The PDK used here is IHP SG13G2 with a modified .lib file: the timing, capacitance and power values were changed, while the .lef, .gds and wire RC files are unchanged. All results below are for the modified .lib, and differ from what the original PDK gives.

## src/rtl/cpu_fetch_unit_if.sv

```systemverilog
// Fetch-unit bus bundle: shared memory port plus the execute-stage side.
// master = fetch unit, slave = memory/execute environment.
interface cpu_fetch_unit_if #(
    parameter int DATA_W = 16,
    parameter int ADDR_W = 9
) ();
    logic [1:0]        mem_cmd;
    logic [ADDR_W-1:0] mem_addr;
    logic [DATA_W-1:0] write_data;
    logic [DATA_W-1:0] read_data;
    logic              mem_ready;
    logic [DATA_W-1:0] ins;
    logic              ins_valid;
    logic              ins_ack;
    logic              branch_en;
    logic              branch_rel;
    logic [ADDR_W-1:0] branch_target;
    logic              halt;
    logic              d_req;
    logic              d_we;
    logic [ADDR_W-1:0] d_addr;
    logic [DATA_W-1:0] d_wdata;
    logic [DATA_W-1:0] d_rdata;
    logic              d_done;
    logic [ADDR_W-1:0] pc;
    logic              halted;

    modport master (
        output mem_cmd, mem_addr, write_data,
        output ins, ins_valid, d_rdata, d_done, pc, halted,
        input  read_data, mem_ready, ins_ack,
        input  branch_en, branch_rel, branch_target, halt,
        input  d_req, d_we, d_addr, d_wdata
    );

    modport slave (
        input  mem_cmd, mem_addr, write_data,
        input  ins, ins_valid, d_rdata, d_done, pc, halted,
        output read_data, mem_ready, ins_ack,
        output branch_en, branch_rel, branch_target, halt,
        output d_req, d_we, d_addr, d_wdata
    );
endinterface

```

## src/rtl/cpu_fetch_unit.sv

```systemverilog
// Instruction fetch and shared memory-port controller for the 16-bit CPU.
// Owns PC/IR and arbitrates the one memory port between fetch and load/store.
module cpu_fetch_unit #(
    parameter int          DATA_W   = 16,
    parameter int          ADDR_W   = 9,
    parameter int unsigned RESET_PC = 0
) (
    input  logic           clk,
    input  logic           reset,
    cpu_fetch_unit_if.master bus
);
    localparam logic [ADDR_W-1:0] RST_PC = ADDR_W'(RESET_PC);
    localparam logic [1:0] MNONE  = 2'b00;
    localparam logic [1:0] MREAD  = 2'b01;
    localparam logic [1:0] MWRITE = 2'b10;

    typedef enum logic [2:0] {
        S_IDLE,
        S_FETCH,
        S_HOLD,
        S_DATA,
        S_HALT
    } state_t;

    state_t            state_q, state_d;
    logic [ADDR_W-1:0] pc_q, pc_d;
    logic [DATA_W-1:0] ins_q, ins_d;
    logic              vld_q, vld_d;
    logic [DATA_W-1:0] rdata_q, rdata_d;
    logic              done_q, done_d;
    logic              we_q, we_d;
    logic [ADDR_W-1:0] daddr_q, daddr_d;
    logic [DATA_W-1:0] wdata_q, wdata_d;
    logic [1:0]        cmd;
    logic [ADDR_W-1:0] addr;

    // State and datapath registers; reset aborts any access in flight.
    always_ff @(posedge clk or posedge reset) begin
        if (reset) begin
            state_q <= S_IDLE;
            pc_q    <= RST_PC;
            ins_q   <= '0;
            vld_q   <= 1'b0;
            rdata_q <= '0;
            done_q  <= 1'b0;
            we_q    <= 1'b0;
            daddr_q <= '0;
            wdata_q <= '0;
        end else begin
            state_q <= state_d;
            pc_q    <= pc_d;
            ins_q   <= ins_d;
            vld_q   <= vld_d;
            rdata_q <= rdata_d;
            done_q  <= done_d;
            we_q    <= we_d;
            daddr_q <= daddr_d;
            wdata_q <= wdata_d;
        end
    end

    // Next state, datapath updates and memory-port decode.
    always_comb begin
        state_d = state_q;
        pc_d    = pc_q;
        ins_d   = ins_q;
        vld_d   = vld_q;
        rdata_d = rdata_q;
        done_d  = 1'b0;
        we_d    = we_q;
        daddr_d = daddr_q;
        wdata_d = wdata_q;
        cmd     = MNONE;
        addr    = pc_q;
        case (state_q)
            S_IDLE: begin
                state_d = S_FETCH;
            end
            S_FETCH: begin
                cmd = MREAD;
                if (bus.mem_ready) begin
                    ins_d   = bus.read_data;
                    pc_d    = pc_q + ADDR_W'(1);
                    vld_d   = 1'b1;
                    state_d = S_HOLD;
                end
            end
            S_HOLD: begin
                // Data requests win; a concurrent ack is dropped.
                if (bus.d_req) begin
                    we_d    = bus.d_we;
                    daddr_d = bus.d_addr;
                    wdata_d = bus.d_wdata;
                    state_d = S_DATA;
                end else if (bus.ins_ack) begin
                    vld_d = 1'b0;
                    if (bus.halt) begin
                        state_d = S_HALT;
                    end else begin
                        if (bus.branch_en) begin
                            pc_d = bus.branch_rel
                                 ? pc_q + bus.branch_target
                                 : bus.branch_target;
                        end
                        state_d = S_FETCH;
                    end
                end
            end
            S_DATA: begin
                cmd  = we_q ? MWRITE : MREAD;
                addr = daddr_q;
                if (bus.mem_ready) begin
                    if (!we_q) begin
                        rdata_d = bus.read_data;
                    end
                    done_d  = 1'b1;
                    state_d = S_HOLD;
                end
            end
            S_HALT: begin
                state_d = S_HALT;
            end
            default: begin
                state_d = S_IDLE;
            end
        endcase
    end

    assign bus.mem_cmd    = cmd;
    assign bus.mem_addr   = addr;
    assign bus.write_data = wdata_q;
    assign bus.ins        = ins_q;
    assign bus.ins_valid  = vld_q;
    assign bus.d_rdata    = rdata_q;
    assign bus.d_done     = done_q;
    assign bus.pc         = pc_q;
    assign bus.halted     = (state_q == S_HALT);
endmodule

```

## src/flat_wrapper.sv

```systemverilog
// flat-port wrapper written by rule: the top's interface ports become plain ports
module cpu_fetch_unit_flat 
#(
    parameter int          DATA_W   = 16,
    parameter int          ADDR_W   = 9,
    parameter int unsigned RESET_PC = 0
)
  (clk, reset, bus_mem_cmd, bus_mem_addr, bus_write_data, bus_ins, bus_ins_valid, bus_d_rdata, bus_d_done, bus_pc, bus_halted, bus_read_data, bus_mem_ready, bus_ins_ack, bus_branch_en, bus_branch_rel, bus_branch_target, bus_halt, bus_d_req, bus_d_we, bus_d_addr, bus_d_wdata);
  cpu_fetch_unit_if #(.DATA_W(DATA_W), .ADDR_W(ADDR_W)) bus_i ();
  input  logic clk;
  input  logic reset;
  output wire logic [$bits(bus_i.mem_cmd)-1:0] bus_mem_cmd;
  output wire logic [$bits(bus_i.mem_addr)-1:0] bus_mem_addr;
  output wire logic [$bits(bus_i.write_data)-1:0] bus_write_data;
  output wire logic [$bits(bus_i.ins)-1:0] bus_ins;
  output wire logic [$bits(bus_i.ins_valid)-1:0] bus_ins_valid;
  output wire logic [$bits(bus_i.d_rdata)-1:0] bus_d_rdata;
  output wire logic [$bits(bus_i.d_done)-1:0] bus_d_done;
  output wire logic [$bits(bus_i.pc)-1:0] bus_pc;
  output wire logic [$bits(bus_i.halted)-1:0] bus_halted;
  input wire logic [$bits(bus_i.read_data)-1:0] bus_read_data;
  input wire logic [$bits(bus_i.mem_ready)-1:0] bus_mem_ready;
  input wire logic [$bits(bus_i.ins_ack)-1:0] bus_ins_ack;
  input wire logic [$bits(bus_i.branch_en)-1:0] bus_branch_en;
  input wire logic [$bits(bus_i.branch_rel)-1:0] bus_branch_rel;
  input wire logic [$bits(bus_i.branch_target)-1:0] bus_branch_target;
  input wire logic [$bits(bus_i.halt)-1:0] bus_halt;
  input wire logic [$bits(bus_i.d_req)-1:0] bus_d_req;
  input wire logic [$bits(bus_i.d_we)-1:0] bus_d_we;
  input wire logic [$bits(bus_i.d_addr)-1:0] bus_d_addr;
  input wire logic [$bits(bus_i.d_wdata)-1:0] bus_d_wdata;
  assign bus_mem_cmd = bus_i.mem_cmd;
  assign bus_mem_addr = bus_i.mem_addr;
  assign bus_write_data = bus_i.write_data;
  assign bus_ins = bus_i.ins;
  assign bus_ins_valid = bus_i.ins_valid;
  assign bus_d_rdata = bus_i.d_rdata;
  assign bus_d_done = bus_i.d_done;
  assign bus_pc = bus_i.pc;
  assign bus_halted = bus_i.halted;
  assign bus_i.read_data = bus_read_data;
  assign bus_i.mem_ready = bus_mem_ready;
  assign bus_i.ins_ack = bus_ins_ack;
  assign bus_i.branch_en = bus_branch_en;
  assign bus_i.branch_rel = bus_branch_rel;
  assign bus_i.branch_target = bus_branch_target;
  assign bus_i.halt = bus_halt;
  assign bus_i.d_req = bus_d_req;
  assign bus_i.d_we = bus_d_we;
  assign bus_i.d_addr = bus_d_addr;
  assign bus_i.d_wdata = bus_d_wdata;
  cpu_fetch_unit #(.DATA_W(DATA_W), .ADDR_W(ADDR_W), .RESET_PC(RESET_PC)) u_core (.clk(clk), .reset(reset), .bus(bus_i));
endmodule
```

## config.mk

```make
export PLATFORM = ihp-sg13g2
export DESIGN_NAME = cpu_fetch_unit_flat
export DESIGN_NICKNAME = d
export VERILOG_FILES = /design/src/rtl/cpu_fetch_unit_if.sv /design/src/rtl/cpu_fetch_unit.sv /design/src/flat_wrapper.sv
export SDC_FILE = /design/constraint.sdc
export NUM_CORES = 1
export LEC_CHECK = 0
export BUFFER_PORTS_ARGS = -buffer_cell sg13g2_buf_2
export CORE_ASPECT_RATIO = 0.5
export CORE_MARGIN = 25
export CORE_UTILIZATION = 47
export DETAILED_ROUTE_END_ITERATION = 6
export GPL_TIMING_DRIVEN = 0
export LIB_FILES = /design/modified/sg13g2_stdcell_typ_1p20V_25C.lib
export PLACE_DENSITY = 0.78
export SYNTH_ARGS = -nofsm -noshare
export SYNTH_HDL_FRONTEND = slang
export SYNTH_SLANG_ARGS = --single-unit
```

## constraint.sdc

```tcl
create_clock -name clk -period 2.3 [get_ports clk]
set_input_delay 0.345 -clock clk [delete_from_list [all_inputs] [get_ports clk]]
set_output_delay 0.345 -clock clk [all_outputs]
set_load 0.03 [all_outputs]
```

## ihp-sg13g2_excerpts/config.mk

```make
# Excerpt of ihp-sg13g2/config.mk
# A value set with ?= is a default, which the design's own settings replace.
export DONT_USE_CELLS += \
sg13g2_lgcp_1 \
sg13g2_sighold \
sg13g2_slgcp_1 \
sg13g2_dfrbp_2
export IO_PLACER_V ?= Metal2
export IO_PLACER_H ?= Metal3
export MIN_ROUTING_LAYER    ?= Metal2
export MAX_ROUTING_LAYER    ?= Metal5
```

## ihp-sg13g2_excerpts/tech.lef

```lef
# Excerpt of ihp-sg13g2/lef/sg13g2_tech.lef
LAYER Metal2
  TYPE ROUTING ;
  DIRECTION VERTICAL ;
  PITCH 0.48 ;
  WIDTH 0.20 ;
END Metal2
LAYER Metal3
  TYPE ROUTING ;
  DIRECTION HORIZONTAL ;
  PITCH 0.42 ;
  WIDTH 0.20 ;
END Metal3
LAYER Metal4
  TYPE ROUTING ;
  DIRECTION VERTICAL ;
  PITCH 0.48 ;
  WIDTH 0.20 ;
END Metal4
LAYER Metal5
  TYPE ROUTING ;
  DIRECTION HORIZONTAL ;
  PITCH 0.42 ;
  WIDTH 0.20 ;
END Metal5
# Excerpt of ihp-sg13g2/lef/sg13g2_stdcell.lef
SITE CoreSite
  CLASS CORE ;
  SIZE 0.48 BY 3.78 ;
END CoreSite
```

## ihp-sg13g2_excerpts/setRC.tcl

```tcl
# Excerpt of ihp-sg13g2/setRC.tcl
# Resistance in kohm and capacitance in pF, per um of wire. Final timing uses extracted values instead.
set_layer_rc -layer Metal2 -resistance 2.53519E-03 -capacitance 1.69121E-04
set_layer_rc -layer Metal3 -resistance 1.54329E-03 -capacitance 1.82832E-04
set_layer_rc -layer Metal4 -resistance 6.31424E-04 -capacitance 1.66454E-04
set_layer_rc -layer Metal5 -resistance 6.84051E-04 -capacitance 8.57431E-05
set_wire_rc -signal -resistance 2.07259E-03 -capacitance 1.73072E-04
set_wire_rc -clock -resistance 2.48603E-03 -capacitance 1.44812E-04
```

## ihp-sg13g2_excerpts/modified/cells.lib

```liberty
/* Modified .lib (not the original IHP SG13G2 values) */
/* An excerpt, not the whole library; the values are the modified ones that the flow read. It holds,
   for a selection of cell families, the type with the most total area after synthesis (run 1). Some
   cells of the worst setup path after layout (run 1) are included. Some of that path's arcs have
   their delay table, with only the index points near the path's slews and loads. Where several
   tables fit an arc's edges, the slowest sets its delay; tables that set no delay on this path are
   left out. The other tables are samples, cut to their first index points. Other cells, attributes
   and tables are omitted. */
/* /design/modified/sg13g2_stdcell_typ_1p20V_25C.lib (modified) */
library (sg13g2_stdcell_typ_1p20V_25C) {
  delay_model : table_lookup;
  capacitive_load_unit (1,pf);
  leakage_power_unit : "1pW";
  time_unit : "1ns";
  voltage_unit : "1V";
  input_threshold_pct_fall : 50;
  input_threshold_pct_rise : 50;
  nom_voltage : 1.2;
  output_threshold_pct_fall : 50;
  output_threshold_pct_rise : 50;
  slew_lower_threshold_pct_fall : 20;
  slew_lower_threshold_pct_rise : 20;
  slew_upper_threshold_pct_fall : 80;
  slew_upper_threshold_pct_rise : 80;
  power_lut_template (POWER_7x7ds1) {
    variable_1 : input_transition_time;
    variable_2 : total_output_net_capacitance;
  }
  lu_table_template (TIMING_DELAY_7x7ds1) {
    variable_1 : input_net_transition;
    variable_2 : total_output_net_capacitance;
  }
  power_lut_template (passive_POWER_7x1ds1) {
    variable_1 : input_transition_time;
  }
  cell (sg13g2_a21oi_1) {
    area : 9.072;
    cell_leakage_power : 137.372;
    pin (Y) {
      direction : "output";
      function : "!((A1*A2)+B1)";
      max_capacitance : 0.3;
    }
    pin (A1) {
      direction : "input";
      capacitance : 0.00268239;
      rise_capacitance : 0.00265747;
      fall_capacitance : 0.00270731;
    }
    pin (A2) {
      direction : "input";
      capacitance : 0.00271405;
      rise_capacitance : 0.00275528;
      fall_capacitance : 0.00267281;
    }
    pin (B1) {
      direction : "input";
      capacitance : 0.00256168;
      rise_capacitance : 0.00262443;
      fall_capacitance : 0.00249893;
    }
  }
  cell (sg13g2_a221oi_1) {
    area : 14.5152;
    pin (Y) {
      direction : "output";
      function : "!((A1*A2)+(B1*B2)+C1)";
      max_capacitance : 0.3;
      timing () {
        related_pin : "B1";
        timing_sense : negative_unate;
        timing_type : combinational;
        when : "(A1 * !A2 * B2 * !C1)";
        cell_rise (TIMING_DELAY_7x7ds1) {
          index_1 ("0.0966, 0.174");
          index_2 ("0.001, 0.0234, 0.039");
          values ( \
            "0.170947, 0.45633, 0.649743", \
            "0.19822, 0.492684, 0.686582" \
          );
        }
      }
      timing () {
        related_pin : "B2";
        timing_sense : negative_unate;
        timing_type : combinational;
        when : "(A1 * !A2 * B1 * !C1)";
        cell_rise (TIMING_DELAY_7x7ds1) {
          index_1 ("0.0186, 0.0966");
          index_2 ("0.001, 0.0234, 0.039");
          values ( \
            "0.15027, 0.42966, 0.621814", \
            "0.190774, 0.472626, 0.665246" \
          );
        }
      }
    }
    pin (A1) {
      direction : "input";
      capacitance : 0.00264023;
      rise_capacitance : 0.00261771;
      fall_capacitance : 0.00266275;
    }
    pin (A2) {
      direction : "input";
      capacitance : 0.0026722;
      rise_capacitance : 0.00271518;
      fall_capacitance : 0.00262923;
    }
    pin (B1) {
      direction : "input";
      capacitance : 0.00260283;
      rise_capacitance : 0.00259543;
      fall_capacitance : 0.00261024;
    }
    pin (B2) {
      direction : "input";
      capacitance : 0.00268833;
      rise_capacitance : 0.00274587;
      fall_capacitance : 0.00263079;
    }
    pin (C1) {
      direction : "input";
      capacitance : 0.00254175;
      rise_capacitance : 0.0026107;
      fall_capacitance : 0.0024728;
    }
  }
  cell (sg13g2_and2_1) {
    area : 9.072;
    cell_leakage_power : 118.345;
    pin (X) {
      direction : "output";
      function : "(A*B)";
      max_capacitance : 0.3;
      timing () {
        related_pin : "A";
        timing_sense : positive_unate;
        timing_type : combinational;
        cell_rise (TIMING_DELAY_7x7ds1) {
          index_1 ("0.0186, 0.0966, 0.174");
          index_2 ("0.001, 0.0234, 0.039");
          values ( \
            "0.0967943, 0.19722, 0.261026", \
            "0.143791, 0.245638, 0.309333", \
            "0.174632, 0.277685, 0.34171" \
          );
        }
      }
    }
    pin (A) {
      direction : "input";
      capacitance : 0.00266969;
      rise_capacitance : 0.00267159;
      fall_capacitance : 0.00266778;
    }
    pin (B) {
      direction : "input";
      capacitance : 0.00266293;
      rise_capacitance : 0.00271897;
      fall_capacitance : 0.00260688;
    }
  }
  cell (sg13g2_buf_1) {
    area : 7.2576;
    cell_leakage_power : 70.6029;
    pin (X) {
      direction : "output";
      function : "A";
      max_capacitance : 0.3;
    }
    pin (A) {
      direction : "input";
      capacitance : 0.00294241;
      rise_capacitance : 0.00298055;
      fall_capacitance : 0.00290427;
    }
  }
  cell (sg13g2_buf_2) {
    area : 9.072;
    pin (X) {
      direction : "output";
      function : "A";
      max_capacitance : 0.6;
      timing () {
        related_pin : "A";
        timing_sense : positive_unate;
        timing_type : combinational;
        cell_rise (TIMING_DELAY_7x7ds1) {
          index_1 ("0.174, 0.3294");
          index_2 ("0.001, 0.0468");
          values ( \
            "0.15894, 0.257079", \
            "0.206269, 0.310118" \
          );
        }
      }
    }
    pin (A) {
      direction : "input";
      capacitance : 0.00340504;
      rise_capacitance : 0.0034619;
      fall_capacitance : 0.00334818;
    }
  }
  cell (sg13g2_buf_8) {
    area : 23.5872;
    pin (X) {
      direction : "output";
      function : "A";
      max_capacitance : 2.4;
      timing () {
        related_pin : "A";
        timing_sense : positive_unate;
        timing_type : combinational;
        cell_rise (TIMING_DELAY_7x7ds1) {
          index_1 ("0.0186, 0.0966");
          index_2 ("0.001, 0.1872");
          values ( \
            "0.075425, 0.17376", \
            "0.126466, 0.226388" \
          );
        }
      }
    }
    pin (A) {
      direction : "input";
      capacitance : 0.0111355;
      rise_capacitance : 0.0113215;
      fall_capacitance : 0.0109495;
    }
  }
  cell (sg13g2_dfrbpq_1) {
    area : 48.9888;
    cell_leakage_power : 449.254;
    pin (Q) {
      direction : "output";
      function : "IQ";
      max_capacitance : 0.3;
    }
    pin (CLK) {
      direction : "input";
      capacitance : 0.00288047;
      rise_capacitance : 0.00308812;
      fall_capacitance : 0.0026382;
      internal_power () {
        rise_power (passive_POWER_7x1ds1) {
          index_1 ("0.0186, 0.0966, 0.174");
          values ( \
            "0.0148027, 0.0142851, 0.0143204" \
          );
        }
      }
    }
    pin (D) {
      direction : "input";
      capacitance : 0.0014764;
      rise_capacitance : 0.00146591;
      fall_capacitance : 0.00148691;
    }
    pin (RESET_B) {
      direction : "input";
      capacitance : 0.00529013;
      rise_capacitance : 0.00530045;
      fall_capacitance : 0.00528152;
    }
    ff (IQ,IQN) {
      clear : "RESET_B'";
      clocked_on : "CLK";
      next_state : "D";
    }
  }
  cell (sg13g2_dfrbpq_2) {
    area : 50.8032;
    pin (Q) {
      direction : "output";
      function : "IQ";
      max_capacitance : 0.6;
      timing () {
        related_pin : "CLK";
        timing_sense : non_unate;
        timing_type : rising_edge;
        cell_rise (TIMING_DELAY_7x7ds1) {
          index_1 ("0.0186, 0.0966");
          index_2 ("0.001, 0.0468, 0.078");
          values ( \
            "0.256243, 0.366045, 0.43269", \
            "0.313693, 0.423481, 0.490076" \
          );
        }
      }
    }
    pin (CLK) {
      direction : "input";
      capacitance : 0.00289022;
      rise_capacitance : 0.00309823;
      fall_capacitance : 0.00264754;
    }
    pin (D) {
      direction : "input";
      capacitance : 0.00148021;
      rise_capacitance : 0.00146986;
      fall_capacitance : 0.00149057;
    }
    pin (RESET_B) {
      direction : "input";
      capacitance : 0.00533595;
      rise_capacitance : 0.00534672;
      fall_capacitance : 0.00532697;
    }
    ff (IQ,IQN) {
      clear : "RESET_B'";
      clocked_on : "CLK";
      next_state : "D";
    }
  }
  cell (sg13g2_inv_1) {
    area : 5.4432;
    cell_leakage_power : 71.1936;
    pin (Y) {
      direction : "output";
      function : "!(A)";
      max_capacitance : 0.3;
      timing () {
        related_pin : "A";
        timing_sense : negative_unate;
        timing_type : combinational;
        cell_rise (TIMING_DELAY_7x7ds1) {
          index_1 ("0.0186, 0.0966");
          index_2 ("0.001, 0.0234");
          values ( \
            "0.0215929, 0.0891417", \
            "0.0418251, 0.133748" \
          );
        }
      }
    }
    pin (A) {
      direction : "input";
      capacitance : 0.00275275;
      rise_capacitance : 0.00280243;
      fall_capacitance : 0.00270308;
    }
  }
  cell (sg13g2_mux2_1) {
    area : 18.144;
    cell_leakage_power : 155.194;
    pin (X) {
      direction : "output";
      function : "(!S*A0)+(S*A1)";
      max_capacitance : 0.3;
      timing () {
        related_pin : "A0";
        timing_sense : positive_unate;
        timing_type : combinational;
        cell_rise (TIMING_DELAY_7x7ds1) {
          index_1 ("0.0186, 0.0966, 0.174");
          index_2 ("0.001, 0.0234, 0.039");
          values ( \
            "0.151637, 0.287182, 0.372382", \
            "0.2198, 0.355984, 0.441369", \
            "0.266185, 0.404083, 0.489742" \
          );
        }
      }
      internal_power () {
        related_pin : "S";
        rise_power (POWER_7x7ds1) {
          index_1 ("0.0186, 0.0966");
          index_2 ("0.001, 0.0234");
          values ( \
            "0.0118906, 0.0123892", \
            "0.0117709, 0.0122442" \
          );
        }
      }
    }
    pin (A0) {
      direction : "input";
      capacitance : 0.00280836;
      rise_capacitance : 0.00285124;
      fall_capacitance : 0.00276546;
    }
    pin (A1) {
      direction : "input";
      capacitance : 0.00291346;
      rise_capacitance : 0.00295617;
      fall_capacitance : 0.00287074;
    }
    pin (S) {
      direction : "input";
      capacitance : 0.00510081;
      rise_capacitance : 0.00514756;
      fall_capacitance : 0.00505407;
    }
  }
  cell (sg13g2_nand2_1) {
    area : 7.2576;
    cell_leakage_power : 80.4331;
    pin (Y) {
      direction : "output";
      function : "!(A*B)";
      max_capacitance : 0.3;
    }
    pin (A) {
      direction : "input";
      capacitance : 0.00389601;
      rise_capacitance : 0.00395231;
      fall_capacitance : 0.0038397;
    }
    pin (B) {
      direction : "input";
      capacitance : 0.00402046;
      rise_capacitance : 0.00417964;
      fall_capacitance : 0.00386127;
    }
  }
  cell (sg13g2_nand3_1) {
    area : 9.072;
    pin (Y) {
      direction : "output";
      function : "!(A*B*C)";
      max_capacitance : 0.3;
      timing () {
        related_pin : "C";
        timing_sense : negative_unate;
        timing_type : combinational;
        cell_fall (TIMING_DELAY_7x7ds1) {
          index_1 ("0.174, 0.3294");
          index_2 ("0.001, 0.0234");
          values ( \
            "0.108879, 0.272699", \
            "0.134341, 0.322018" \
          );
        }
      }
    }
    pin (A) {
      direction : "input";
      capacitance : 0.00388769;
      rise_capacitance : 0.00393625;
      fall_capacitance : 0.00383913;
    }
    pin (B) {
      direction : "input";
      capacitance : 0.00406281;
      rise_capacitance : 0.00420513;
      fall_capacitance : 0.00392049;
    }
    pin (C) {
      direction : "input";
      capacitance : 0.00402188;
      rise_capacitance : 0.00418534;
      fall_capacitance : 0.00385842;
    }
  }
  cell (sg13g2_nor2_1) {
    area : 7.2576;
    cell_leakage_power : 87.0697;
    pin (Y) {
      direction : "output";
      function : "!(A+B)";
      max_capacitance : 0.3;
      timing () {
        related_pin : "A";
        timing_sense : negative_unate;
        timing_type : combinational;
        cell_rise (TIMING_DELAY_7x7ds1) {
          index_1 ("0.0186, 0.0966, 0.174");
          index_2 ("0.001, 0.0234");
          values ( \
            "0.0474011, 0.195396", \
            "0.07414, 0.230565", \
            "0.0886688, 0.261251" \
          );
        }
      }
    }
    pin (A) {
      direction : "input";
      capacitance : 0.00276702;
      rise_capacitance : 0.00274108;
      fall_capacitance : 0.00279295;
    }
    pin (B) {
      direction : "input";
      capacitance : 0.00265634;
      rise_capacitance : 0.00272342;
      fall_capacitance : 0.00258926;
    }
  }
  cell (sg13g2_o21ai_1) {
    area : 9.072;
    cell_leakage_power : 73.4512;
    pin (Y) {
      direction : "output";
      function : "!((A1+A2)*B1)";
      max_capacitance : 0.3;
      timing () {
        related_pin : "A1";
        timing_sense : negative_unate;
        timing_type : combinational;
        cell_rise (TIMING_DELAY_7x7ds1) {
          index_1 ("0.0966, 0.174");
          index_2 ("0.001, 0.0234");
          values ( \
            "0.10393, 0.279075", \
            "0.124134, 0.309304" \
          );
        }
      }
      internal_power () {
        related_pin : "B1";
        rise_power (POWER_7x7ds1) {
          index_1 ("0.0186, 0.0966");
          index_2 ("0.001, 0.0234, 0.039");
          values ( \
            "0.00157079, 0.00204713, 0.00204006", \
            "0.00142854, 0.00182821, 0.00186435" \
          );
        }
      }
    }
    pin (A1) {
      direction : "input";
      capacitance : 0.00418072;
      rise_capacitance : 0.00429558;
      fall_capacitance : 0.00406586;
    }
    pin (A2) {
      direction : "input";
      capacitance : 0.00414234;
      rise_capacitance : 0.00437415;
      fall_capacitance : 0.00391054;
    }
    pin (B1) {
      direction : "input";
      capacitance : 0.00397994;
      rise_capacitance : 0.00409153;
      fall_capacitance : 0.00386835;
    }
  }
  cell (sg13g2_or2_1) {
    area : 9.072;
    cell_leakage_power : 148.215;
    pin (X) {
      direction : "output";
      function : "(A+B)";
      max_capacitance : 0.3;
      timing () {
        related_pin : "A";
        timing_sense : positive_unate;
        timing_type : combinational;
        cell_rise (TIMING_DELAY_7x7ds1) {
          index_1 ("0.0186, 0.0966, 0.174");
          index_2 ("0.001, 0.0234, 0.039");
          values ( \
            "0.0862411, 0.187182, 0.253634", \
            "0.143102, 0.244843, 0.311376", \
            "0.17977, 0.282842, 0.349313" \
          );
        }
      }
    }
    pin (A) {
      direction : "input";
      capacitance : 0.002765;
      rise_capacitance : 0.00275442;
      fall_capacitance : 0.00277557;
    }
    pin (B) {
      direction : "input";
      capacitance : 0.00257277;
      rise_capacitance : 0.00263084;
      fall_capacitance : 0.0025147;
    }
  }
  cell (sg13g2_xnor2_1) {
    area : 14.5152;
    cell_leakage_power : 181.133;
    pin (Y) {
      direction : "output";
      function : "!(A^B)";
      max_capacitance : 0.3;
      timing () {
        related_pin : "A";
        timing_sense : non_unate;
        timing_type : combinational;
        cell_rise (TIMING_DELAY_7x7ds1) {
          index_1 ("0.0186, 0.0966, 0.174");
          index_2 ("0.001, 0.0234, 0.039");
          values ( \
            "0.0935613, 0.320634, 0.475317", \
            "0.140933, 0.375963, 0.531272", \
            "0.170361, 0.423751, 0.580402" \
          );
        }
      }
    }
    pin (A) {
      direction : "input";
      capacitance : 0.0053407;
      rise_capacitance : 0.00537223;
      fall_capacitance : 0.00530917;
    }
    pin (B) {
      direction : "input";
      capacitance : 0.00483389;
      rise_capacitance : 0.00485413;
      fall_capacitance : 0.00481366;
    }
  }
}
```

# results with the modified .lib
Use of the excerpt's cells after synthesis (run 1):

Cells by type
* dfrbpq_1: count 72, area of all instances 3527.2 sq um
* mux2_1: count 67, area of all instances 1215.6 sq um
* o21ai_1: count 18, area of all instances 163.3 sq um
* a21oi_1: count 17, area of all instances 154.2 sq um
* nand2_1: count 17, area of all instances 123.4 sq um
* nor2_1: count 17, area of all instances 123.4 sq um
* a221oi_1: count 7, area of all instances 101.6 sq um
* nand3_1: count 11, area of all instances 99.8 sq um
* buf_1: count 11, area of all instances 79.8 sq um
* xnor2_1: count 5, area of all instances 72.6 sq um
* and2_1: count 7, area of all instances 63.5 sq um
* inv_1: count 10, area of all instances 54.4 sq um
* or2_1: count 4, area of all instances 36.3 sq um
* buf_2: count 2, area of all instances 18.1 sq um
* types not in the excerpt (16): count 63, area of all instances 698.4 sq um
* all cells: count 328, area of all instances 6531.7 sq um

Cell delays on the worst setup path of the routed design (run 1):

Extracted parasitics: loads include the wires, and delays are computed at the effective capacitance, not at the whole load.

* path kind: reg2reg
* clock arrival at the launching flip-flop: 0.4631 ns

Arcs
* dfrbpq_2: pins CLK to Q, edges rise to rise, wire delay to the input 0.0000 ns, input transition 0.0450 ns, output load 0.0183 pF, arc delay 0.3170 ns
* a22oi_1: pins A2 to Y, edges rise to fall, wire delay to the input 0.0002 ns, input transition 0.0760 ns, output load 0.0142 pF, arc delay 0.1816 ns
* o21ai_1: pins A1 to Y, edges fall to rise, wire delay to the input 0.0003 ns, input transition 0.1586 ns, output load 0.0166 pF, arc delay 0.2481 ns
* nand3_1: pins C to Y, edges rise to fall, wire delay to the input 0.0001 ns, input transition 0.2225 ns, output load 0.0100 pF, arc delay 0.1860 ns
* a221oi_1: pins B1 to Y, edges fall to rise, wire delay to the input 0.0002 ns, input transition 0.1485 ns, output load 0.0079 pF, arc delay 0.2787 ns
* buf_2: pins A to X, edges rise to rise, wire delay to the input 0.0001 ns, input transition 0.2276 ns, output load 0.0273 pF, arc delay 0.2325 ns
* buf_8: pins A to X, edges rise to rise, wire delay to the input 0.0004 ns, input transition 0.0947 ns, output load 0.0197 pF, arc delay 0.1352 ns
* o21ai_1: pins A2 to Y, edges rise to fall, wire delay to the input 0.0002 ns, input transition 0.0358 ns, output load 0.0041 pF, arc delay 0.0628 ns
* a221oi_1: pins B2 to Y, edges fall to rise, wire delay to the input 0.0000 ns, input transition 0.0798 ns, output load 0.0047 pF, arc delay 0.2281 ns
* a21oi_1: pins B1 to Y, edges rise to fall, wire delay to the input 0.0000 ns, input transition 0.1787 ns, output load 0.0032 pF, arc delay 0.0922 ns
* a21o_1: pins A1 to X, edges fall to fall, wire delay to the input 0.0000 ns, input transition 0.1032 ns, output load 0.0023 pF, arc delay 0.1784 ns

* data arrival time: 2.6053 ns
* required time: 2.5914 ns
* path slack: -0.0139 ns

# results with the modified .lib
==> results of run 1 <==
## final cells by class
type                    count  share of cell area, %
multi-input cells         233                   31.7
inverters                  10                  0.598
plain buffers              13                   1.28
flip-flops and latches     72                   38.8
repair buffers            184                   18.7
clock buffers              25                   8.87
## synthesized netlist by cell type, types with 9 or more instances
cell / number / share of area (%)
nor3_1: 13 / 1.8
buf_1: 11 / 1.2
dfrbpq_1: 72 / 54
mux2_1: 67 / 19
nor2_1: 17 / 1.9
inv_1: 10 / 0.83
o21ai_1: 18 / 2.5
a21oi_1: 17 / 2.4
nand3_1: 11 / 1.5
a21o_1: 9 / 1.8
nand2_1: 17 / 1.9
## cell families (layout without fill, tap and decap cells)
group           count (synthesis)  in the layout  synth area share (%)
compound gates                 55             55                  8.89
xor+xnor                        7              7                  1.56
buf+inv                        23            232                  2.33
flops                          72             72                  54.0
mux                            68             68                  18.9
simple gates                  103            103                  14.3
## sequential cells by signal, summed over array words and instances, names as in the netlist
register,flops
u_core.daddr_q,9
u_core.bus.d_rdata,16
u_core.bus.ins_valid,1
u_core.bus.write_data,16
u_core.bus.ins,16
u_core.bus.pc,9
u_core.we_q,1
u_core.state_q,3
u_core.bus.d_done,1
## power groups by stage
stage / Combinational, mW / Clock (mW) / Sequential [mW]
floorplan: 1.11 / 0 / 4.06
global placement: 2.25 / 0 / 3.67
detailed placement: 2.35 / 0 / 3.63
CTS: 2.48 / 1.54 / 3.62
global route: 2.71 / 1.59 / 3.67
finish: 2.53 / 1.52 / 3.61
## timing repair
action                     CTS  global route
pin swaps                    7            11
hold buffers                 0             0
setup buffers               26             6
resized for setup           20            19
setup endpoints to repair   45            41
## layer usage
layer	share of wire, %	track usage [%]	vias up	routed length [um]
Metal5	0	0	-	0
Metal3	39	10.6	81	6410
Metal1	-	-	1651	-
Metal2	58	19.6	1476	9430
Metal4	3.1	0.139	0	499
## worst max-delay path by stage
stage / start / end / depth (start not counted)
after detailed placement: u_core.state_q[0] / u_core.bus.ins[12] / 8
after floorplan: u_core.bus.pc[0] / u_core.bus.pc[8] / 9
after global routing: u_core.bus.pc[0] / u_core.bus.pc[7] / 10
after global placement: reset / u_core.bus.pc[4] / 2
final: u_core.bus.pc[1] / u_core.bus.pc[6] / 10
after CTS: u_core.bus.pc[0] / u_core.bus.pc[8] / 10
## worst max-delay path, delay by kind of cell (launching register included)
kind	cells	cell delay, ns
buffers and inverters	2	0.37
flip-flops	1	0.32
AND/OR/NAND/NOR	1	0.19
AO/OA/AOI/OAI	7	1.27
## through the flow
stage / hold WS, ns / power, mW / std cells
after floorplan: 0.440 / 5.17 / 328
after CTS: 0.123 / 7.63 / 536
after global placement: 0.429 / 5.92 / 457
after detailed placement: 0.432 / 5.98 / 485
final: 0.137 / 7.67 / 537
after global routing: 0.120 / 7.97 / 537
==> metrics.md, run 1 <==
| Metric | Value |
|---|---|
| Slew Limit Fails | `0` |
| Final TNS setup | `-0.0150 ns` |
| Drt drc | `0` |
| Unrepaired setup endpoints after global routing | `yes` |
| Antenna Nets Post-Route | `0` |
| Max-fanout violation count | `1` |
| Die Wd | `217 um` |
| Critical Path Max Stage Delay | `0.32 ns` |
| WL/cell | `30.4 um` |
| Min-Delay Path Depth | `2` |
| FMAX | `0.432 GHz` |
| Synthesized Nets | `387` |
| Peak supply drop | `0.00631 V` |
| Initial Util | `49.5%` |
| Detailed Place HPWL | `12500 um` |
| Mapped Cells | `328` |
| NumNets Final | `590` |
| FF-to-FF path depth | `10` |
| Final setup fails | `2` |
| Register area share after synthesis | `54.0%` |
| Router iterations before antenna repair | `4` |
| Sinks on the clock net | `72` |
| Failing checks | `max-fanout violations, negative setup slack` |
| Hold_sp | `bus_mem_ready` |
| Worst endpoint data arrival time | `2.61 ns` |
| Commonest non-fill, non-tap cells in the layout | `135 x buf_2, 67 x mux2_1, 67 x dfrbpq_1` |
| Fraction of power consumed by sequential logic | `47.1%` |
| Share of cells above drive strength 1 | `33.1%` |
| Worst Hold Class | `input pin to register` |
| Die height | `133 um` |
| Flop2flop setup slack | `-0.01 ns` |
| Power per standard cell area | `842 mW/mm^2` |
| Post-Layout Inst Area | `0.00911 mm^2` |
| CTS tree | `done` |
| Vias per std cell | `5.97` |
| Ant. Diodes | `0` |
| Multi-input gate area | `0.00289 mm^2` |
| Area of the core | `0.0132 mm^2` |
| Core Util, Final | `69.1%` |
| Hold EP | `u_core.state_q[0]` |
| Combinational share of power | `33.0%` |
| Worst-margin pin slew | `0.393 ns` |
| Critical-path top delay cell | `dfrbpq_2` |
| Number of global-route vias before repair | `3342` |
| P_leak | `240 nW` |
| DIE AREA | `0.0289 mm^2` |
| CP Max Fanout | `4` |
| Yosys warns | `1` |
| Largest net degree at the start of global routing | `17` |
| Critical Path Sink Type | `register` |
| Mapped cell area | `0.00653 mm^2` |
| All-layer global routing usage | `7.30%` |
| Most common library cell in the layout ignoring fill and taps | `buf_2` |
| Overall routed net length | `16300 um` |
| Min Tclk post-route | `2.31 ns` |
| Fill count | `602` |
| Num CTS Buffers | `17` |
| Clock Root Buffer | `buf_8` |
| MaxCap Viol Count | `0` |
| CP Launch Type | `register` |
| Register area | `0.00354 mm^2` |
| Syn-to-layout area delta | `39.4%` |
| GR Overflow Total | `0` |
| Final WS setup | `-0.0139 ns` |
| Worst-Skew Late Latency | `0.47 ns` |
| Crit-path cells | `a22oi_1, o21ai_1, nand3_1, a221oi_1, buf_2, buf_8, o21ai_1, a221oi_1, a21oi_1, a21o_1` |
| Row count | `21` |
| Seq cells post-synth | `72` |
| CP required | `2.59 ns` |
| Initial antenna violation count | `0` |
| Clock Pin Slew Worst Setup and Hold Paths | `0.05 ns` |
| Clock Power Share | `19.8%` |
| Routed via count | `3208` |
| Final Skew | `0.00892 ns` |
| Net Sw Frac | `27.5%` |
| DP Worst Slack | `-0.476 ns` |
| Unique masters post-synth | `30` |
| Slew headroom | `84.3%` |
| CTS HTree Levels | `4` |
| Syn Area/Cell | `19.9 um^2` |
| Reg2reg start | `u_core.bus.pc[1]` |
| Net Sw Power | `2.11 mW` |
| Area after DPL | `0.00791 mm^2` |
| Primary FF master, synth | `dfrbpq_1` |
| Clock tree buffer depth | `2` |
| Starting DRT DRC Count | `209` |
| Hold Violations, Final | `0` |
| FF-to-FF End | `u_core.bus.pc[6]` |
| Status | `complete, but fails checks` |
| # Taps | `0` |
| Final period util | `101%` |
| WS Path Type | `register to register` |
| I/O pin count | `130` |
| GPL Wtd Cong | `0.538` |
| First-pass GRT wire length | `24000 um` |
| Internal | `5.56 mW` |
| # port buffers | `129` |
Note: power is estimated with default switching activity, not from simulation.
==> inputs of run 2 (changes only) <==
PLACE_DENSITY = not set   (was 0.78)
PLACE_DENSITY_LB_ADDON = 0.1   (was not set)
# results with the modified .lib
==> run 2 against run 1 <==
The run still ends with max-fanout violations, negative setup slack unresolved. Design area down 0.20%. Power about the same. Die area unchanged. Core utilization down 0.14 points. Critical path type unchanged. Largest cell class unchanged. Largest power group unchanged.
==> metrics.md, run 2 (synthesis gave the netlist of run 1 again) <==
| Metric | Value |
|---|---|
| Status | `complete, but fails checks (unchanged)` |
| Failing checks | `max-fanout violations, negative setup slack (unchanged)` |
| Max-fanout violation count | `1 (unchanged)` |
| Hold Violations, Final | `0 (unchanged)` |
| Sinks on the clock net | `72 (unchanged)` |
| Starting DRT DRC Count | `263 (was 209)` |
| Post-Layout Inst Area | `0.00909 mm^2 (was 0.00911 mm^2)` |
| Worst endpoint data arrival time | `2.66 ns (was 2.61 ns)` |
| Antenna Nets Post-Route | `0 (unchanged)` |
| Detailed Place HPWL | `13200 um (was 12500 um)` |
| Vias per std cell | `6.17 (was 5.97)` |
| Routed via count | `3322 (was 3208)` |
| I/O pin count | `130 (unchanged)` |
| P_leak | `241 nW (was 240 nW)` |
| Clock Root Buffer | `buf_8 (unchanged)` |
| Slew Limit Fails | `0 (unchanged)` |
| Metal3 WL post-DR | `7300 um (was 6410 um)` |
| All-layer global routing usage | `7.84% (was 7.30%)` |
| Area after DPL | `0.00791 mm^2 (unchanged)` |
| MaxCap Viol Count | `0 (unchanged)` |
| Worst Hold Class | `input pin to register (unchanged)` |
| Drt drc | `0 (unchanged)` |
| Overall routed net length | `17000 um (was 16300 um)` |
| Multi-input gate area | `0.00292 mm^2 (was 0.00289 mm^2)` |
| Hold_buf cts | `0 (unchanged)` |
| CTS HTree Levels | `4 (unchanged)` |
| Worst-margin pin slew | `0.464 ns (was 0.393 ns)` |
| Initial antenna violation count | `0 (unchanged)` |
| Final Skew | `0.00930 ns (was 0.00892 ns)` |
| Area of the core | `0.0132 mm^2 (unchanged)` |
| First-pass GRT wire length | `25300 um (was 24000 um)` |
| Initial Util | `49.5% (unchanged)` |
| Worst-Skew Late Latency | `0.48 ns (was 0.47 ns)` |
| Number of global-route vias before repair | `3505 (was 3342)` |
| Ant. Diodes | `0 (unchanged)` |
| Final setup fails | `2 (unchanged)` |
| GR Overflow Total | `0 (unchanged)` |
| Core Util, Final | `68.9% (was 69.1%)` |
| Largest net degree at the start of global routing | `17 (unchanged)` |
| Flop2flop setup slack | `-0.07 ns (was -0.01 ns)` |
| Critical Path Max Stage Delay | `0.34 ns (was 0.32 ns)` |
| Commonest non-fill, non-tap cells in the layout | `139 x buf_2, 67 x mux2_1, 66 x dfrbpq_1 (was 135 x buf_2, 67 x mux2_1, 67 x dfrbpq_1)` |
| Fill count | `594 (was 602)` |
| CP required | `2.59 ns (about the same)` |
| Num CTS Buffers | `17 (unchanged)` |
| WL Metal4 | `625 um (was 499 um)` |
| Unrepaired setup endpoints after global routing | `yes (unchanged)` |
| Slew headroom | `81.5% (was 84.3%)` |
| Peak supply drop | `0.0129 V (was 0.00631 V)` |
| WL/cell | `31.5 um (was 30.4 um)` |
| FF-to-FF path depth | `10 (unchanged)` |
| Min-Delay Path Depth | `3 (was 2)` |
| CP Max Fanout | `5 (was 4)` |
| WS Path Type | `register to register (unchanged)` |
| NumNets Final | `591 (was 590)` |
| Clock Pin Slew Worst Setup and Hold Paths | `0.05 ns (about the same)` |
| CP Launch Type | `register (unchanged)` |
| CTS tree | `done (unchanged)` |
| Final period util | `103% (was 101%)` |
| Row count | `21 (unchanged)` |
| Final WS setup | `-0.0727 ns (was -0.0139 ns)` |
| Metal2 wire length | `9040 um (was 9430 um)` |
| DIE AREA | `0.0289 mm^2 (unchanged)` |
| # port buffers | `129 (unchanged)` |
| Critical Path Sink Type | `register (unchanged)` |
| Clock tree buffer depth | `2 (unchanged)` |
| Die height | `133 um (unchanged)` |
| Share of cells above drive strength 1 | `34.2% (was 33.1%)` |
| GPL Wtd Cong | `0.573 (was 0.538)` |
| Min Tclk post-route | `2.37 ns (was 2.31 ns)` |
| Register area | `0.00354 mm^2 (about the same)` |
| FMAX | `0.421 GHz (was 0.432 GHz)` |
| Power per standard cell area | `843 mW/mm^2 (was 842 mW/mm^2)` |
| Most common library cell in the layout ignoring fill and taps | `buf_2 (unchanged)` |
| Crit-path cells | `a22oi_1, o21ai_1, buf_1, nand3_1, a221oi_1, buf_2, a21o_2, nand4_1, mux2_1, nand3_1 (was a22oi_1, o21ai_1, nand3_1, a221oi_1, buf_2, buf_8, o21ai_1, a221oi_1, a21oi_1, a21o_1)` |
| # Taps | `0 (unchanged)` |
| Critical-path top delay cell | `mux2_1 (was dfrbpq_2)` |
| CP dominant cell by count | `nand3_1` |
| Die Wd | `217 um (unchanged)` |
| Syn-to-layout area delta | `39.1% (was 39.4%)` |
| Router iterations before antenna repair | `4 (unchanged)` |
## run 2: cell types whose count changed in the layout (fill, tap and decap cells not counted), moves of 2 or more
cell / delta
nor4_1: -2
nor4_2: +2
buf_2: +4
buf_8: -2
## run 2: final timing paths
check	from	endpoint
max	u_core.bus.pc[0]	u_core.bus.pc[8]
min	bus_halt	u_core.state_q[2]
max reg2reg	u_core.bus.pc[0]	u_core.bus.pc[8]
min reg2reg	u_core.bus.ins_valid	u_core.bus.ins_valid
max in group asynchronous	reset	u_core.bus.ins[14]
min in group asynchronous	reset	u_core.bus.pc[4]
## run 2: final cells by class
type / count / share of cell area, %
flip-flops and latches: 72 / 38.9
multi-input cells: 233 / 32.1
inverters: 10 / 0.599
plain buffers: 13 / 1.32
clock buffers: 25 / 8.88
repair buffers: 185 / 18.1
## run 2: worst max-delay path, delay by kind of cell (launching register included)
family | cells | cell delay [ns]
muxes | 1 | 0.34
buffers and inverters | 2 | 0.39
and+or+nand+nor | 3 | 0.38
AOI/OAI and AO/OA | 4 | 0.75
DFF | 1 | 0.32
## run 2: power by group
part           total (mW)  switching, mW  internal [mW]
sequential           3.61          0.255           3.36
combinational        2.52           1.38           1.14
clock                1.52          0.494           1.03
## run 2: repair_timing
| action | 4_1_cts | 5_1_grt |
|---|---|---|
| gates resized for setup | 19 | 23 |
| setup endpoints to repair | 46 | 40 |
| pin swaps | 6 | 13 |
| setup buffers | 21 | 12 |
## run 2: routing by layer
| layer | global-route usage (%) | part of all wire (%) |
|---|---|---|
| Metal5 | 0 | 0 |
| Metal3 | 12.3 | 43 |
| Metal2 | 19.9 | 53 |
| Metal4 | 0.139 | 3.7 |
## run 2: per-stage QoR
step | power, mW | std cells | TNS [ns] | setup WS (ns) | hold slack (ns)
after CTS | 7.64 | 531 | -0.0441 | -0.0247 | 0.127
after global placement | 5.91 | 457 | -26.70 | -0.376 | 0.434
after global routing | 7.96 | 538 | -0.597 | -0.237 | 0.147
after floorplan | 5.17 | 328 | -0.0457 | -0.0457 | 0.440
final | 7.66 | 538 | -0.122 | -0.0727 | 0.142
after detailed placement | 6.00 | 485 | -6.47 | -0.485 | 0.441
==> inputs of run 3 (changes only) <==
==> constraint.sdc (replaced) <==
create_clock -name clk -period 2.3 [get_ports clk]
set_input_delay 0.115 -clock clk [delete_from_list [all_inputs] [get_ports clk]]
set_output_delay 0.115 -clock clk [all_outputs]
set_load 0.03 [all_outputs]
# results with the modified .lib
==> run 3 against run 2 <==
The flow finishes with violations (max-fanout violations). Global-route usage increased by 0.61 points. Clock-buffer cell count unchanged. Via count increased by 6.2%. Clock skew increased by 0.0014 ns. Critical endpoint unchanged. Maximum frequency increased by 3.8%. Core utilization increased by 4.6 points. Combinational power about the same.
==> metrics.md, run 3 (synthesis gave the netlist of run 1 again) <==
| Metric | Value |
|---|---|
| Status | `complete, but fails checks (unchanged)` |
| Failing checks | `max-fanout violations (was max-fanout violations, negative setup slack)` |
| Vias per std cell | `6.14 (was 6.17)` |
| Final setup fails | `0 (was 2)` |
| DP Worst Slack | `-0.485 ns (unchanged)` |
| Final period util | `99.4% (was 103%)` |
| Num CTS Buffers | `17 (unchanged)` |
| All-layer global routing usage | `8.44% (was 7.84%)` |
| Post-Layout Inst Area | `0.00969 mm^2 (was 0.00909 mm^2)` |
| Clock Pin Slew Worst Setup and Hold Paths | `0.05 ns (about the same)` |
| Largest net degree at the start of global routing | `17 (unchanged)` |
| Drt drc | `0 (unchanged)` |
| Number of global-route vias before repair | `3659 (was 3505)` |
| FMAX | `0.437 GHz (was 0.421 GHz)` |
| Overall routed net length | `18300 um (was 17000 um)` |
| Commonest non-fill, non-tap cells in the layout | `140 x buf_2, 67 x mux2_1, 66 x dfrbpq_1 (was 139 x buf_2, 67 x mux2_1, 66 x dfrbpq_1)` |
| MaxCap Viol Count | `0 (unchanged)` |
| GPL Wtd Cong | `0.573 (unchanged)` |
| Syn-to-layout area delta | `48.4% (was 39.1%)` |
| GR Overflow Total | `0 (unchanged)` |
| Hold_sp | `bus_d_addr[0] (was bus_halt)` |
| Slew Limit Fails | `0 (unchanged)` |
| Final WS setup | `0.0139 ns (was -0.0727 ns)` |
| Clock Root Buffer | `buf_8 (unchanged)` |
| WHS | `0.00996 ns (was 0.142 ns)` |
| Clock tree buffer depth | `2 (unchanged)` |
| Max-fanout violation count | `1 (unchanged)` |
| Slew headroom | `82.7% (was 81.5%)` |
| Power per standard cell area | `795 mW/mm^2 (was 843 mW/mm^2)` |
| Core Util, Final | `73.5% (was 68.9%)` |
| Unrepaired setup endpoints after global routing | `yes (unchanged)` |
| Worst Hold Class | `input pin to register (unchanged)` |
| CP required | `2.59 ns (about the same)` |
| NumNets Final | `627 (was 591)` |
| Worst-Skew Late Latency | `0.48 ns (about the same)` |
| DIE AREA | `0.0289 mm^2 (unchanged)` |
| CP Launch Type | `register (unchanged)` |
| Initial antenna violation count | `0 (unchanged)` |
| I/O pin count | `130 (unchanged)` |
| Sinks on the clock net | `72 (unchanged)` |
| First-pass GRT wire length | `27200 um (was 25300 um)` |
| Die height | `133 um (unchanged)` |
| Initial Util | `49.5% (unchanged)` |
| Worst-margin pin slew | `0.433 ns (was 0.464 ns)` |
| Final Skew | `0.0107 ns (was 0.00930 ns)` |
| Critical Path Sink Type | `register (unchanged)` |
| Final TNS setup | `0 ns (was -0.122 ns)` |
| Inst Count DP | `485 (unchanged)` |
| WL/cell | `32.0 um (was 31.5 um)` |
| Detailed Place HPWL | `13200 um (unchanged)` |
| P_leak | `225 nW (was 241 nW)` |
| Router iterations before antenna repair | `4 (unchanged)` |
| Min Tclk post-route | `2.29 ns (was 2.37 ns)` |
| Die Wd | `217 um (unchanged)` |
| # Taps | `0 (unchanged)` |
| Reg2reg start | `u_core.bus.pc[1] (was u_core.bus.pc[0])` |
| Hold Violations, Final | `0 (unchanged)` |
| Starting DRT DRC Count | `285 (was 263)` |
| Row count | `21 (unchanged)` |
| Non-Filler Instances | `574 (was 538)` |
| Area after DPL | `0.00791 mm^2 (unchanged)` |
| Ant. Diodes | `0 (unchanged)` |
| Routed via count | `3527 (was 3322)` |
| Peak supply drop | `0.0137 V (was 0.0129 V)` |
| Worst endpoint data arrival time | `2.57 ns (was 2.66 ns)` |
| # port buffers | `129 (unchanged)` |
| Antenna Nets Post-Route | `0 (unchanged)` |
| Share of cells above drive strength 1 | `31.7% (was 34.2%)` |
| Area of the core | `0.0132 mm^2 (unchanged)` |
| WS Path Type | `register to register (unchanged)` |
| Worst setup path start | `u_core.bus.pc[1] (was u_core.bus.pc[0])` |
| Pwr Total | `7.71 mW (was 7.66 mW)` |
| CTS tree | `done (unchanged)` |
| Most common library cell in the layout ignoring fill and taps | `buf_2 (unchanged)` |
| CP Max Fanout | `5 (unchanged)` |
| CTS HTree Levels | `4 (unchanged)` |
-- run 3: changes by cell type in the layout (fill, tap and decap cells not counted) --
| cell | previous run | this run |
|---|---|---|
| nand2_1 | 14 | 16 |
| buf_1 | 61 | 57 |
| nor4_2 | 2 | 3 |
| buf_8 | 5 | 3 |
| buf_2 | 139 | 140 |
| nor4_1 | 2 | 1 |
| nand2_2 | 3 | 1 |
| dlygate4sd3_1 | 0 | 41 |
-- run 3: layout make-up --
cell class	instances	area, um^2
Sequential cell	72	3540
Buffer	13	102
Inverter	10	54.4
Timing Repair Buffer	221	2270
Clock buffer	25	807
Multi-Input combinational cell	233	2920
Fill cell	539	3490
-- run 3: final timing paths --
check,depth (start not counted),to,slack [ns]
min reg2reg,2,u_core.bus.ins_valid,0.46
min,2,u_core.daddr_q[0],0.01
max in group asynchronous,6,u_core.bus.ins[2],1.01
max reg2reg,9,u_core.bus.pc[8],0.01
min in group asynchronous,4,u_core.bus.pc[4],0.52
max,9,u_core.bus.pc[8],0.01
-- run 3: metal layers --
| metal | routed length (um) | vias to the layer above | global-route usage (%) | part of all wire (%) |
|---|---|---|---|---|
| Metal5 | 9 | - | 0 | 0.049 |
| Metal4 | 563 | 4 | 0.139 | 3.1 |
| Metal3 | 7670 | 112 | 12.6 | 42 |
| Metal2 | 10100 | 1682 | 22.2 | 55 |
| Metal1 | - | 1729 | - | - |
-- run 3: worst max-delay path, stage by stage (launching register included) --
cell and delay (ns):
dfrbpq_2 0.30, a22oi_1 0.19, o21ai_1 0.25, nand3_1 0.18
a221oi_1 0.26, buf_2 0.22, a21o_2 0.13, nand4_1 0.14
mux2_1 0.34, nand3_1 0.09
-- run 3: repair_timing --
action                     CTS  global route
gates resized for setup     17            20
setup buffers               19            10
pin swaps                    6            16
setup endpoints to repair   46            43
hold buffers                40             1
hold endpoints to repair    56             1
-- run 3: where the power goes --
| group | internal [mW] | switching [mW] |
|---|---|---|
| Sequential | 3.36 | 0.274 |
| Combinational | 1.14 | 1.40 |
| Clock | 1.03 | 0.500 |
